### config.mk
export PLATFORM = asap7
export DESIGN_NAME = sdram_read_arb
export DESIGN_NICKNAME = d
export VERILOG_FILES = /design/src/rtl/sdram_read_arb.sv
export SDC_FILE = /design/constraint.sdc
export NUM_CORES = 1
export LEC_CHECK = 0
export BUFFER_PORTS_ARGS = -buffer_cell BUFx3_ASAP7_75t_R
export CORE_UTILIZATION = 40
export CORNER = TC
export CTS_BUF_LIST = BUFx2_ASAP7_75t_R BUFx4_ASAP7_75t_R BUFx8_ASAP7_75t_R
export DETAILED_ROUTE_END_ITERATION = 8
export GPL_ROUTABILITY_DRIVEN = 0
export MAX_ROUTING_LAYER = M5
export PLACE_DENSITY = 0.73
export SYNTH_ARGS = -nofsm -noshare
export SYNTH_HDL_FRONTEND = slang
export SYNTH_SLANG_ARGS = --single-unit
### constraint.sdc
# times in ps, capacitances in fF
create_clock -name clk -period 500 [get_ports clk]
set_input_delay 0 -clock clk [delete_from_list [all_inputs] [get_ports clk]]
set_output_delay 0 -clock clk [all_outputs]
set_load 5 [all_outputs]
### src/rtl/sdram_read_arb.sv
// Round-robin read arbiter: grants one cache miss-handler burst at a time,
// splits it into single-word SDRAM reads and routes returned words back to the owner.
`timescale 1ns/1ps
module sdram_read_arb #(
  parameter  int NUM_CACHES = 3,
  parameter  int MAX_TRANS  = 16,
  localparam int TS_W       = $clog2(MAX_TRANS)
) (
  input  logic                                clk,
  input  logic                                rst,
  input  logic [NUM_CACHES-1:0][24:0]         addr_cache_to_sdram,
  input  logic [NUM_CACHES-1:0][TS_W-1:0]     transSize,
  input  logic [NUM_CACHES-1:0]               readReq,
  output logic [NUM_CACHES-1:0]               readValid_out,
  output logic [NUM_CACHES-1:0][31:0]         readData,
  output logic [NUM_CACHES-1:0]               doneRead,
  output logic                                mem_rd_req,
  output logic [24:0]                         mem_rd_addr,
  input  logic                                mem_rd_ready,
  input  logic                                mem_rd_valid,
  input  logic [31:0]                         mem_rd_data,
  output logic                                stray_err
);

  localparam int ID_W = (NUM_CACHES > 1) ? $clog2(NUM_CACHES) : 1;

  typedef enum logic [1:0] {IDLE, ISSUE, DONE} state_t;

  state_t            state, state_next;
  logic [ID_W-1:0]   ptr_q, id_q;
  logic [24:0]       start_q;
  logic [TS_W:0]     words_q, issued_q, received_q;
  logic              rvalid_q, done_q;
  logic [31:0]       rdata_q;

  logic              gnt_found;
  logic [ID_W-1:0]   gnt_id, ptr_next, idx;
  int                cand;
  logic              req_fire, rsp_ok, last_rsp;

  // Round-robin pick: first requester at or after ptr_q, wrapping.
  always_comb begin
    // NOTE: every comb output gets a default first so no path can infer a latch.
    gnt_found = 1'b0;
    gnt_id    = '0;
    idx       = '0;
    cand      = 0;
    for (int k = 0; k < NUM_CACHES; k++) begin
      if (!gnt_found) begin
        cand = int'(ptr_q) + k;
        if (cand >= NUM_CACHES) cand = cand - NUM_CACHES;
        idx = ID_W'(cand);
        if (readReq[idx]) begin
          gnt_found = 1'b1;
          gnt_id    = idx;
        end
      end
    end
    cand     = int'(gnt_id) + 1;
    ptr_next = (cand >= NUM_CACHES) ? '0 : ID_W'(cand);
  end

  assign mem_rd_req  = (state == ISSUE) && (issued_q < words_q);
  assign mem_rd_addr = start_q + 25'(issued_q);
  assign req_fire    = mem_rd_req && mem_rd_ready;
  assign rsp_ok      = mem_rd_valid && (state == ISSUE) && (received_q < words_q);
  assign last_rsp    = rsp_ok && ((received_q + 1'b1) == words_q);

  always_comb begin
    state_next = state;
    unique case (state)
      IDLE:    if (gnt_found) state_next = ISSUE;
      ISSUE:   if (last_rsp)  state_next = DONE;
      DONE:                   state_next = IDLE;
      default:                state_next = IDLE;
    endcase
  end

  always_ff @(posedge clk or negedge rst) begin
    // NOTE: non-blocking so every register samples pre-edge values.
    if (!rst) state <= IDLE;
    else      state <= state_next;
  end

  always_ff @(posedge clk or negedge rst) begin
    if (!rst) begin
      ptr_q      <= '0;
      id_q       <= '0;
      start_q    <= '0;
      words_q    <= '0;
      issued_q   <= '0;
      received_q <= '0;
      rvalid_q   <= 1'b0;
      rdata_q    <= '0;
      done_q     <= 1'b0;
      stray_err  <= 1'b0;
    end else begin
      if (state == IDLE && gnt_found) begin
        id_q       <= gnt_id;
        start_q    <= addr_cache_to_sdram[gnt_id];
        words_q    <= (TS_W+1)'(transSize[gnt_id]) + (TS_W+1)'(1);
        issued_q   <= '0;
        received_q <= '0;
        ptr_q      <= ptr_next;
      end else begin
        // Issue and return paths advance independently within a burst.
        if (req_fire) issued_q   <= issued_q + 1'b1;
        if (rsp_ok)   received_q <= received_q + 1'b1;
      end
      rvalid_q <= rsp_ok;
      rdata_q  <= rsp_ok ? mem_rd_data : '0;
      done_q   <= last_rsp;
      if (mem_rd_valid && !rsp_ok) stray_err <= 1'b1;
    end
  end

  // Only the granted lane ever sees a strobe, data or done pulse.
  always_comb begin
    readValid_out       = '0;
    doneRead            = '0;
    readData            = '0;
    readValid_out[id_q] = rvalid_q;
    doneRead[id_q]      = done_q;
    readData[id_q]      = rdata_q;
  end

endmodule

Word level (Yosys, flattened, before mapping)
Cells that the tools add are included.
Widths: inputs -> output; s select.
Storage, ports and cells
  output and inout port bits: 129
  word-level logic and storage cells: 91
  bits in registers: 81
Operators by class
  magnitude comparators: 12
  $add $sub $neg: 10
  equal/unequal tests: 4
  bitwise gates (word level): 3
  reduce and logical (&&, ||, !) cells: 13
  multiplexer cells: 38
Operators by type and width (number)
  $and 96x96->96: 1
  $demux 32 s2: 1
  $mux 32: 2
  $bmux 25 s2: 1
  $mux 2: 13
  $add 25x5->25: 1
  $mux 25: 1
  $mux 5: 4
  $lt 2x3->1 const B: 5
  $add 5x1->5 const B: 2
  $lt 5x5->1: 2
  $ge 3x2->1 const B: 3
  $mux 1: 9
  $bmux 4 s2: 1
  $logic_and 1x1->1: 8
  $add 2x1->3 const B: 2
  $and 3x3->3: 2
  $bmux 1 s2: 3
  $sub 2x2->2 const B: 3
  $add 4x1->5 const B: 1
  $eq 5x5->1: 1
  $mux 4: 1
  $ne 2x2->1 const B: 2
  $pmux 2 s2: 1
  9 further kinds: 10

Depth between registers and ports, before layout
Gate-level depths: netlist of run 1.
  word-level depth: 18
  depth in mapped cells: 10
  gate-level depth less buffers: 9

Worst setup path before layout of run 1
Ideal clock, no wire load.
  path kind: flip-flop to output port
  from: reg issued_q[0]
  to: out mem_rd_addr[20]
  buffers on the path: 0
  cell stages (with the launch flop): 10
  arrival time: 348.9 ps
  slack: 151.1 ps
  cells stage by stage: DFFASRHQNx1 -> OR2x2 -> INVx1 -> FAx1 -> MAJx2 -> MAJx2 -> MAJx2 -> OR3x1 -> OR4x1 -> XNOR2x2
Between the ends
  word-level cells in the longest chain between the ends: 1
Ends and longest elaborated chain
  start, declared: line 32  | logic [TS_W:0] words_q, issued_q, received_q;
  start signal, assigned: line 107  | if (req_fire) issued_q <= issued_q + 1'b1;
  $add 25x5->25: line 64  | assign mem_rd_addr = start_q + 25'(issued_q);
  end, declared: line 18  | output logic [24:0] mem_rd_addr,
No other way between the ends.

Worst setup path in the final report of run 1
Same ends and word-level chain as after synthesis.

==> flow_summary.json, run 1 <==
{
  "final-seq-area_um2": 30.3,
  "numPortBuffers": 254,
  "cellPowerDensity_mw_per_mm2": 11600,
  "multi_input_area_um2": 45.7,
  "rows": 52,
  "grt_use_m3": 0.206,
  "finalSetupTns_ps": 0,
  "cp_top_family": "adder cells",
  "fillCellCount": 1031,
  "cp_max_fo": 5,
  "fin_crit_sh": 0.900,
  "final_cells": 1234,
  "finalNetCount": 1252,
  "synth_area_leaders": "DFFASRHQNx1, NOR2x1, AO21x1",
  "wl_m2_um": 736,
  "clk_path_buf_depth": 2,
  "async_flop_share": 1.00,
  "hold_path_end": "start_q[22]",
  "cts_root_buf": "BUFx4",
  "combPwrFrac": 0.665,
  "detail-route-antenna-nets": 0,
  "cts_tree": "built",
  "rsz0062_at_grt": "no",
  "gr-max-usage-layer": "M2",
  "start_kind": "register",
  "syn_to_final_growth_pct": 51.7,
  "grt_overflow_total": 0,
  "syn-cell-area_um2": 81.2,
  "cp_slowest_cell": "DFFASRHQNx1",
  "setup_violations": 0,
  "synth_area_per_cell_um2": 0.131,
  "cp_num_buf_inv": 2,
  "mostFrequentLayoutCell": "BUFx3",
  "cts_sinks": 80,
  "worstReg2RegStart": "words_q[1]",
  "reg2reg_slack_ps": 123,
  "relSlewSlack": 0.246,
  "hold_path_depth": 4,
  "skew_ps": 4.30,
  "power_leakage_uw": 0.104,
  "p_sw_frac": 0.473,
  "tightest_slew_ps": 241,
  "power_switching_uw": 678,
  "gr-usage-all-layers": 0.130,
  "die_area_um2": 264,
  "synth-seq-cells": 80,
  "seq_area_frac_synth": 0.373,
  "initial_core_util": 0.407,
  "die_h_um": 16.2,
  "wire_per_inst_um": 1.77,
  "slowest_delay_ps": 72,
  "grt_pass1_wl_um": 3470,
  "yosys.area.top_type_share": 0.373,
  "cp.arrival_ps": 450,
  "ios": 255,
  "r2r-end": "received_q[2]",
  "drv_cap": 0,
  "ir_drop_v": 0.00442,
  "endpoint_kind": "output port",
  "ys_warn_count": 1,
  "antennaDiodeCount": 0,
  "cts_setup_buffers": 0,
  "status": "finished, final reports clean",
  "final_cell_mix": "BUFx3, BUFx2, NOR2x1",
  "r2r_cells": 8,
  "hold_class": "primary input to register",
  "hold_start": "addr_cache_to_sdram[72]",
  "viasPerCell": 6.09,
  "layout_min_cycle_time_ps": 450,
  "clk_pin_slew_ps": 24,
  "required_ps": 500,
  "wl_um": 2180,
  "drt_iter0_drc": 173,
  "routed-wl-m4_um": 225,
  "criticalPathCategory": "register to output port",
  "crit_path_frequent_cell": "MAJx2",
  "synth_cell_types": 39,
  "firstDrtPassIters": 3,
  "dpl.hpwl_um": 1560,
  "coreArea_um2": 199,
  "crit_chain": "OR2x2 -> INVx1 -> FAx1 -> MAJx2 -> MAJx2 -> MAJx2 -> OR3x1 -> OR4x1 -> XNOR2x2 -> BUFx3",
  "synth_cells": 622,
  "hold_viol_final": 0,
  "grt_use_m2": 0.208,
  "drc": 0,
  "dp.cells": 1028,
  "die_w_um": 16.2,
  "num_vias": 7521,
  "slew_viol_final": 0,
  "p_int_uw": 756,
  "cts_made_buffers": 9,
  "htree_levels": 3,
  "p_clk_frac": 0.081,
  "grt_pass1_vias": 7309,
  "synth-main-ff-cell": "DFFASRHQNx1",
  "wl_m3_um": 1060,
  "m4_usage": 0.0245,
  "power.share.sequential": 0.255,
  "drive_gt1_frac": 0.564,
  "max_freq_mhz": 2220,
  "yosysTopAreaCell": "DFFASRHQNx1",
  "clk_latency_ps": 65,
  "grt_max_degree": 48
}
[final cells by class]
class                           instances  share of cell area
Clock buffer                           10             0.00888
Multi-Input combinational cell        454               0.371
Inverter                               47              0.0169
Clock inverter                          6             0.00426
Timing Repair Buffer                  453               0.299
Sequential cell                        80               0.246
Tie cell                               80              0.0284
Tap cell                              104              0.0246
[metal layers]
layer,part of all wire,vias up
M1,-,2993
M2,0.34,3875
M3,0.48,498
M4,0.10,155
M5,0.073,0
M6,0,0
M7,0,-
[tightest hold or removal path: cells and delay by family]
| kind | cells | cell delay, ps |
|---|---|---|
| AND/OR/NAND/NOR | 1 | 17 |
| AO/OA/AOI/OAI | 2 | 36 |
| buffers and inverters | 1 | 12 |
[cell families (layout without fill, tap and decap cells)]
family / Yosys count / after routing / share of synthesized area
AOI/OAI and AO/OA: 147 / 147 / 0.195
adders and majority gates: 6 / 6 / 0.0106
and+or+nand+nor: 272 / 272 / 0.299
other: 1 / 80 / 0.000539
DFF: 80 / 80 / 0.373
xor gates and xnor gates: 29 / 29 / 0.0578
buffers and inverters: 87 / 516 / 0.0628
[how the worst max path moves through the flow]
stage / startpoint / endpoint / cells past startpoint
floorplan: issued_q[0] / mem_rd_addr[20] / 9
global placement: issued_q[0] / mem_rd_addr[20] / 10
detailed placement: issued_q[0] / mem_rd_addr[20] / 10
CTS: issued_q[0] / mem_rd_addr[20] / 10
global route: issued_q[0] / mem_rd_addr[20] / 10
finish: issued_q[0] / mem_rd_addr[20] / 10
[power by group through the flow]
stage,combinational (µW),clock [µW],sequential [µW]
6_report,953,115,366
5_1_grt,992,124,372
4_1_cts,954,117,365
3_5_place_dp,910,0,371
3_3_place_gp,907,0,369
2_1_floorplan,718,0,347
[timing repair]
| action | 4_1_cts | 5_1_grt |
|---|---|---|
| hold endpoints to repair | 111 | 11 |
| resized for setup | 0 | 0 |
| hold buffers | 179 | 11 |
[synthesized netlist by cell type, types with 2 or more instances]
master,count
AND2x2,42
AND3x1,42
AND4x1,3
AO211x2,2
AO21x1,69
AO221x1,3
AO22x1,4
AOI21x1,6
BUFx2,37
BUFx3,2
DFFASRHQNx1,80
INVx1,46
MAJx2,5
NAND2x1,9
NAND3x1,2
NOR2x1,113
OA211x2,34
OA21x2,12
OA22x2,4
OA31x2,2
OAI21x1,8
OR2x2,35
OR3x1,14
OR4x1,6
OR4x2,2
XNOR2x1,3
XNOR2x2,21
XOR2x2,5
[registers in the layout, summed over array words and instances, names as in the netlist]
| register | count |
|---|---|
| rdata_q | 32 |
| rvalid_q | 1 |
| start_q | 25 |
| ptr_q | 2 |
| done_q | 1 |
| state | 2 |
| words_q | 5 |
| issued_q | 5 |
| received_q | 5 |
| id_q | 1 |
| stray_err | 1 |
[through the flow]
stage          utilization  total power [µW]  setup slack, ps  hold WS (ps)  cell area (µm²)
2_1_floorplan            -              1070              151         -21.2             84.7
3_3_place_gp         0.540              1280              125          17.3              108
3_5_place_dp         0.540              1280              122          17.5              108
4_1_cts              0.614              1440             47.4        0.0173              122
5_1_grt              0.618              1490             34.9         0.434              123
6_report             0.618              1430             49.8          2.55              123
No activity file was read; power rests on OpenSTA's default activity.
==> run 2: changes to the inputs <==
--- a/config.mk
+++ b/config.mk
@@ -5,6 +5,7 @@
 export SDC_FILE = /design/constraint.sdc
 export NUM_CORES = 1
 export LEC_CHECK = 0
+export ABC_AREA = 1
 export BUFFER_PORTS_ARGS = -buffer_cell BUFx3_ASAP7_75t_R
 export CORE_UTILIZATION = 40
 export CORNER = TC
==> run 2 against run 1 <==
  * Sequential power fell by 69%
  * Count of clock-buffer cells in the layout is the same
  * Combinational power shrank 92%
  * Critical path depth increased by 1
  * Non-clock buffer count increased by 84
  * Synthesized cell count grew 5.8%
  * Sequential share of layout area shrank 1.4 points
  * Clock skew down 0.17 ps
  * Die area rose by 1.6%
  * Clock power barely moved
  * Register-to-register slack worse by 83 ps
==> flow_summary.json, run 2 <==
{
  "cellPowerDensity_mw_per_mm2": 2350,
  "finalSetupTns_ps": 0,
  "clk_path_buf_depth": 2,
  "hold_viol_final": 0,
  "cts_setup_buffers": 0,
  "setup_violations": 0,
  "die_area_um2": 268,
  "cp.arrival_ps": 508,
  "rows": 52,
  "die_h_um": 16.4,
  "tightest_slew_ps": 255,
  "slew_viol_final": 0,
  "fin_crit_sh": 0.918,
  "ys_top_cells_by_count": "AND3x1, INVx1, AND2x2, DFFASRHQNx1, AO21x1",
  "grt_max_degree": 69,
  "wl_m3_um": 1120,
  "viasPerCell": 6.07,
  "initial_core_util": 0.412,
  "ir_drop_v": 0.00122,
  "r2r_cells": 11,
  "final_cells": 1354,
  "wire_per_inst_um": 1.76,
  "cp_max_fo": 26,
  "layout_min_cycle_time_ps": 459,
  "firstDrtPassIters": 4,
  "drc": 0,
  "wl_m2_um": 828,
  "p_int_uw": 204,
  "synth_area_per_cell_um2": 0.126,
  "required_ps": 549,
  "combPwrFrac": 0.256,
  "synth-main-ff-cell": "DFFASRHQNx1",
  "rsz0062_at_grt": "no",
  "drv_cap": 0,
  "grt_pass1_wl_um": 3540,
  "antennaDiodeCount": 0,
  "relSlewSlack": 0.203,
  "mostFrequentLayoutCell": "BUFx2",
  "regMostFlops": "rdata_q",
  "syn-cell-area_um2": 82.7,
  "skew_ps": 4.13,
  "wl_um": 2390,
  "num_vias": 8225,
  "synthMostInstantiatedCell": "AND3x1",
  "ys_warn_count": 1,
  "cts_tree": "built",
  "hold_class": "primary input to asynchronous set/reset pin",
  "yosysTopAreaCell": "DFFASRHQNx1",
  "async_flop_share": 1.00,
  "dr.max_layer_used": "M5",
  "criticalPathCategory": "register to register",
  "syn_to_final_growth_pct": 57.8,
  "cts_resized": 0,
  "synth_cells": 658,
  "numPortBuffers": 254,
  "worstReg2RegStart": "ptr_q[1]",
  "htree_levels": 3,
  "routed-wl-m4_um": 289,
  "reg2reg_slack_ps": 41,
  "p_sw_frac": 0.336,
  "drive_gt1_frac": 0.553,
  "power_switching_uw": 103,
  "clk_latency_ps": 66,
  "grt_overflow_total": 0,
  "status": "finished, final reports clean",
  "coreArea_um2": 201,
  "start_kind": "register",
  "yosys.area.top_type_share": 0.367,
  "final_cell_mix": "BUFx2, BUFx3, AND3x1",
  "finalNetCount": 1372,
  "largestRegisters": "rdata_q x32, start_q x25",
  "endpoint_kind": "register",
  "power.share.sequential": 0.372,
  "drt_iter0_drc": 107,
  "ios": 255,
  "cts_root_buf": "BUFx4",
  "seq_area_frac_synth": 0.367,
  "synth-seq-cells": 80,
  "r2r-end": "words_q[1]",
  "grt_pass1_vias": 7498,
  "largest_reg_flops": 32,
  "die_w_um": 16.4,
  "power_leakage_uw": 0.132,
  "max_freq_mhz": 2180,
  "synth_cell_types": 38,
  "p_clk_frac": 0.371,
  "cts_sinks": 80,
  "cts_made_buffers": 9,
  "synth_area_leaders": "DFFASRHQNx1, AND3x1, AND2x2",
  "finalCoreUtilization": 0.650,
  "clk_pin_slew_ps": 26,
  "dpl.hpwl_um": 1650,
  "dp.cells": 1060,
  "gr-usage-all-layers": 0.133,
  "detail-route-antenna-nets": 0
}
run 2: routing by layer:
layer,vias up,GRT usage
M7,-,-
M6,0,-
M5,0,0.0447
M4,139,0.0289
M3,586,0.199
M2,4246,0.229
M1,3254,-
run 2: cell families after synthesis:
| family | share of synthesized area |
|---|---|
| and+or+nand+nor | 0.315 |
| buffers and inverters | 0.0873 |
| AOI/OAI and AO/OA | 0.170 |
| DFF | 0.367 |
| xor gates and xnor gates | 0.0582 |
| adders and majority gates | 0.00247 |
| other | 0.000529 |
run 2: per-stage QoR:
step | setup slack [ps] | total power [µW] | instance area [µm²] | hold WS [ps]
6_report | 40.9 | 307 | 131 | 1.66
4_1_cts | 47.3 | 298 | 126 | -17.5
3_3_place_gp | 79.6 | 168 | 109 | 22.3
3_5_place_dp | 70.4 | 168 | 109 | 22.4
2_1_floorplan | 151 | 140 | 86.2 | -21.2
5_1_grt | 23.8 | 318 | 131 | 0.252
run 2: worst max path at each step:
stage | startpoint | end
after global placement | ptr_q[1] | words_q[2]
after detailed placement | ptr_q[1] | words_q[2]
after global routing | ptr_q[1] | words_q[1]
after floorplan | ptr_q[1] | words_q[3]
final | ptr_q[1] | words_q[1]
after CTS | ptr_q[1] | words_q[1]
run 2: worst max-delay path, stage by stage, from the launching register on:
cell and delay, ps:
DFFASRHQNx1 109, INVx3 27, AND5x1 69, NOR2x1 31, INVx2 52, NOR2x1 28, OAI21x1 24, BUFx2 27
NOR2x1 10, BUFx2 23, OAI22x1 11, BUFx2 24
run 2: layout make-up:
cell class	count	area, µm²
Clock buffer	10	0.991
Clock inverter	6	0.539
Fill cell	1011	70.4
Inverter	91	4.07
Multi-Input combinational cell	446	45.1
Sequential cell	80	30.3
Tap cell	104	3.03
Tie cell	80	3.50
Timing Repair Buffer	537	42.9
run 2: power groups by stage:
stage / combinational, µW / sequential (µW) / clock, µW
final: 78.6 / 114 / 114
after global routing: 82.3 / 114 / 121
after CTS: 69.3 / 114 / 115
after detailed placement: 49.5 / 118 / 0
after global placement: 49.4 / 118 / 0
after floorplan: 21.6 / 118 / 0
run 2: timing repair:
action / CTS / global route
hold endpoints to repair: 148 / 55
hold buffers: 216 / 62
setup endpoints to repair: 0 / 0
==> run 3: changes to the inputs <==
--- a/config.mk
+++ b/config.mk
@@ -9,7 +9,7 @@
 export BUFFER_PORTS_ARGS = -buffer_cell BUFx3_ASAP7_75t_R
 export CORE_UTILIZATION = 40
 export CORNER = TC
-export CTS_BUF_LIST = BUFx2_ASAP7_75t_R BUFx4_ASAP7_75t_R BUFx8_ASAP7_75t_R
+export CTS_BUF_LIST = BUFx2_ASAP7_75t_R
 export DETAILED_ROUTE_END_ITERATION = 8
 export GPL_ROUTABILITY_DRIVEN = 0
 export MAX_ROUTING_LAYER = M5
==> run 3 against run 2 <==
  * Highest routed layer unchanged
  * First-iteration DRC count rose by 30%
  * Largest power group unchanged
  * Via count is 5.1% higher
  * Wire length is 6.5% higher
  * Die area stayed put
  * Core utilization increased by 2.4 points
  * Final cell count is 4.7% higher
==> flow_summary.json, run 3 (synthesis gave the netlist of run 2 again) <==
{
  "criticalPathCategory": "register to register",
  "antennaDiodeCount": 0,
  "dpl.hpwl_um": 1650,
  "initial_core_util": 0.412,
  "slowest_delay_ps": 114,
  "gr-usage-all-layers": 0.133,
  "ir_drop_v": 0.00112,
  "largestRegisters": "rdata_q x32, start_q x25",
  "largest_reg_flops": 32,
  "viasPerCell": 6.10,
  "power_leakage_uw": 0.138,
  "setup_violations": 0,
  "finalNetCount": 1436,
  "final_cell_mix": "BUFx2, BUFx3, AND3x1",
  "endpoint_kind": "register",
  "hold_viol_final": 0,
  "rsz0062_at_grt": "no",
  "hold_class": "primary input to register",
  "die_area_um2": 268,
  "clk_pin_slew_ps": 46,
  "required_ps": 554,
  "htree_levels": 3,
  "numPortBuffers": 254,
  "cts_tree": "built",
  "cp_max_fo": 26,
  "routed-wl-m4_um": 313,
  "ios": 255,
  "slew_viol_final": 0,
  "wl_m2_um": 827,
  "grt_overflow_total": 0,
  "cts_made_buffers": 9,
  "mostFrequentLayoutCell": "BUFx2",
  "coreArea_um2": 201,
  "rows": 52,
  "cp.arrival_ps": 520,
  "syn_to_final_growth_pct": 63.7,
  "grt_pass1_vias": 7511,
  "die_w_um": 16.4,
  "cts_root_buf": "BUFx2",
  "wl_um": 2540,
  "cp_slowest_cell": "DFFASRHQNx1",
  "wire_per_inst_um": 1.79,
  "cts_sinks": 80,
  "start_kind": "register",
  "skew_ps": 7.41,
  "detail-route-antenna-nets": 0,
  "cellPowerDensity_mw_per_mm2": 2230,
  "tightest_slew_ps": 260,
  "dr.max_layer_used": "M5",
  "firstDrtPassIters": 4,
  "crit_chain": "INVx3 -> AND5x1 -> NOR2x1 -> INVx2 -> NOR2x1 -> OAI21x1 -> BUFx2 -> NAND2x1 -> XOR2x2 -> BUFx2 -> AOI21x1",
  "drc": 0,
  "grt_max_degree": 81,
  "clk_latency_ps": 70,
  "drt_iter0_drc": 139,
  "layout_min_cycle_time_ps": 466,
  "fin_crit_sh": 0.932,
  "relSlewSlack": 0.188,
  "die_h_um": 16.4,
  "drive_gt1_frac": 0.575,
  "grt_pass1_wl_um": 3550,
  "status": "finished, final reports clean",
  "dpl_worst_slack_ps": 70.4,
  "regMostFlops": "rdata_q",
  "final.setup.worst_slack_ps": 34.0,
  "max_freq_mhz": 2150,
  "finalSetupTns_ps": 0,
  "clk_path_buf_depth": 2,
  "num_vias": 8644,
  "wl_m3_um": 1250,
  "drv_cap": 0
}
[run 3: what timing repair did]
action	in CTS	in global routing
resized for setup	0	0
endpoints found under the setup margin	0	0
hold buffers	216	124
endpoints found under the hold margin	149	111
setup buffers	0	0
[run 3: critical path, delay by kind of cell, from the launching register on]
family / cells / cell delay (ps)
DFF: 1 / 114
AOI/OAI and AO/OA: 2 / 35
xor gates and xnor gates: 1 / 29
buffers and inverters: 4 / 124
and+or+nand+nor: 4 / 141
[run 3: path summary, 6_finish.rpt]
path                                      start           to  slack (ps)  cells past startpoint
worst max-delay path                   ptr_q[1]   words_q[2]          34                     11
worst min-delay path            mem_rd_data[17]  rdata_q[17]           6                      6
worst max register to register         ptr_q[1]   words_q[2]          34                     11
worst min register to register      issued_q[4]  issued_q[4]          63                      1
max in group asynchronous                   rst   start_q[4]         350                      9
min in group asynchronous                   rst   start_q[5]          20                      7
[run 3: power breakdown]
| group | switching (µW) | internal (µW) | leakage [µW] |
|---|---|---|---|
| logic | 32.5 | 55.9 | 0.124 |
| clock network | 73.1 | 26.5 | 0.00132 |
| registers | 0.00000000000000144 | 113 | 0.0124 |
[run 3: routing by layer]
| metal | track usage | up-vias |
|---|---|---|
| M1 | - | 3382 |
| M2 | 0.229 | 4512 |
| M3 | 0.200 | 606 |
| M4 | 0.0295 | 144 |
| M5 | 0.0431 | 0 |
| M6 | - | 0 |
| M7 | - | - |
[run 3: through the flow]
stage / util / instance area, µm² / total power [µW] / instances / hold WS (ps)
after floorplan: - / 86.2 / 140 / 737 / -21.2
after global placement: 0.541 / 109 / 168 / 1060 / 22.3
after detailed placement: 0.541 / 109 / 168 / 1060 / 22.4
after CTS: 0.626 / 126 / 283 / 1292 / -29.9
after global routing: 0.674 / 135 / 313 / 1418 / 0.188
final: 0.674 / 135 / 301 / 1418 / 5.77
[run 3: final cells by class]
cell class                 instances  area [µm²]
tie                               80        3.50
fill                             988        65.5
sequential                        80        30.3
tap                              104        3.03
clock inverter                     6       0.539
timing repair buffer             601        48.1
inverter                          91        4.07
clock buffer                      10       0.729
multi-input combinational        446        45.1
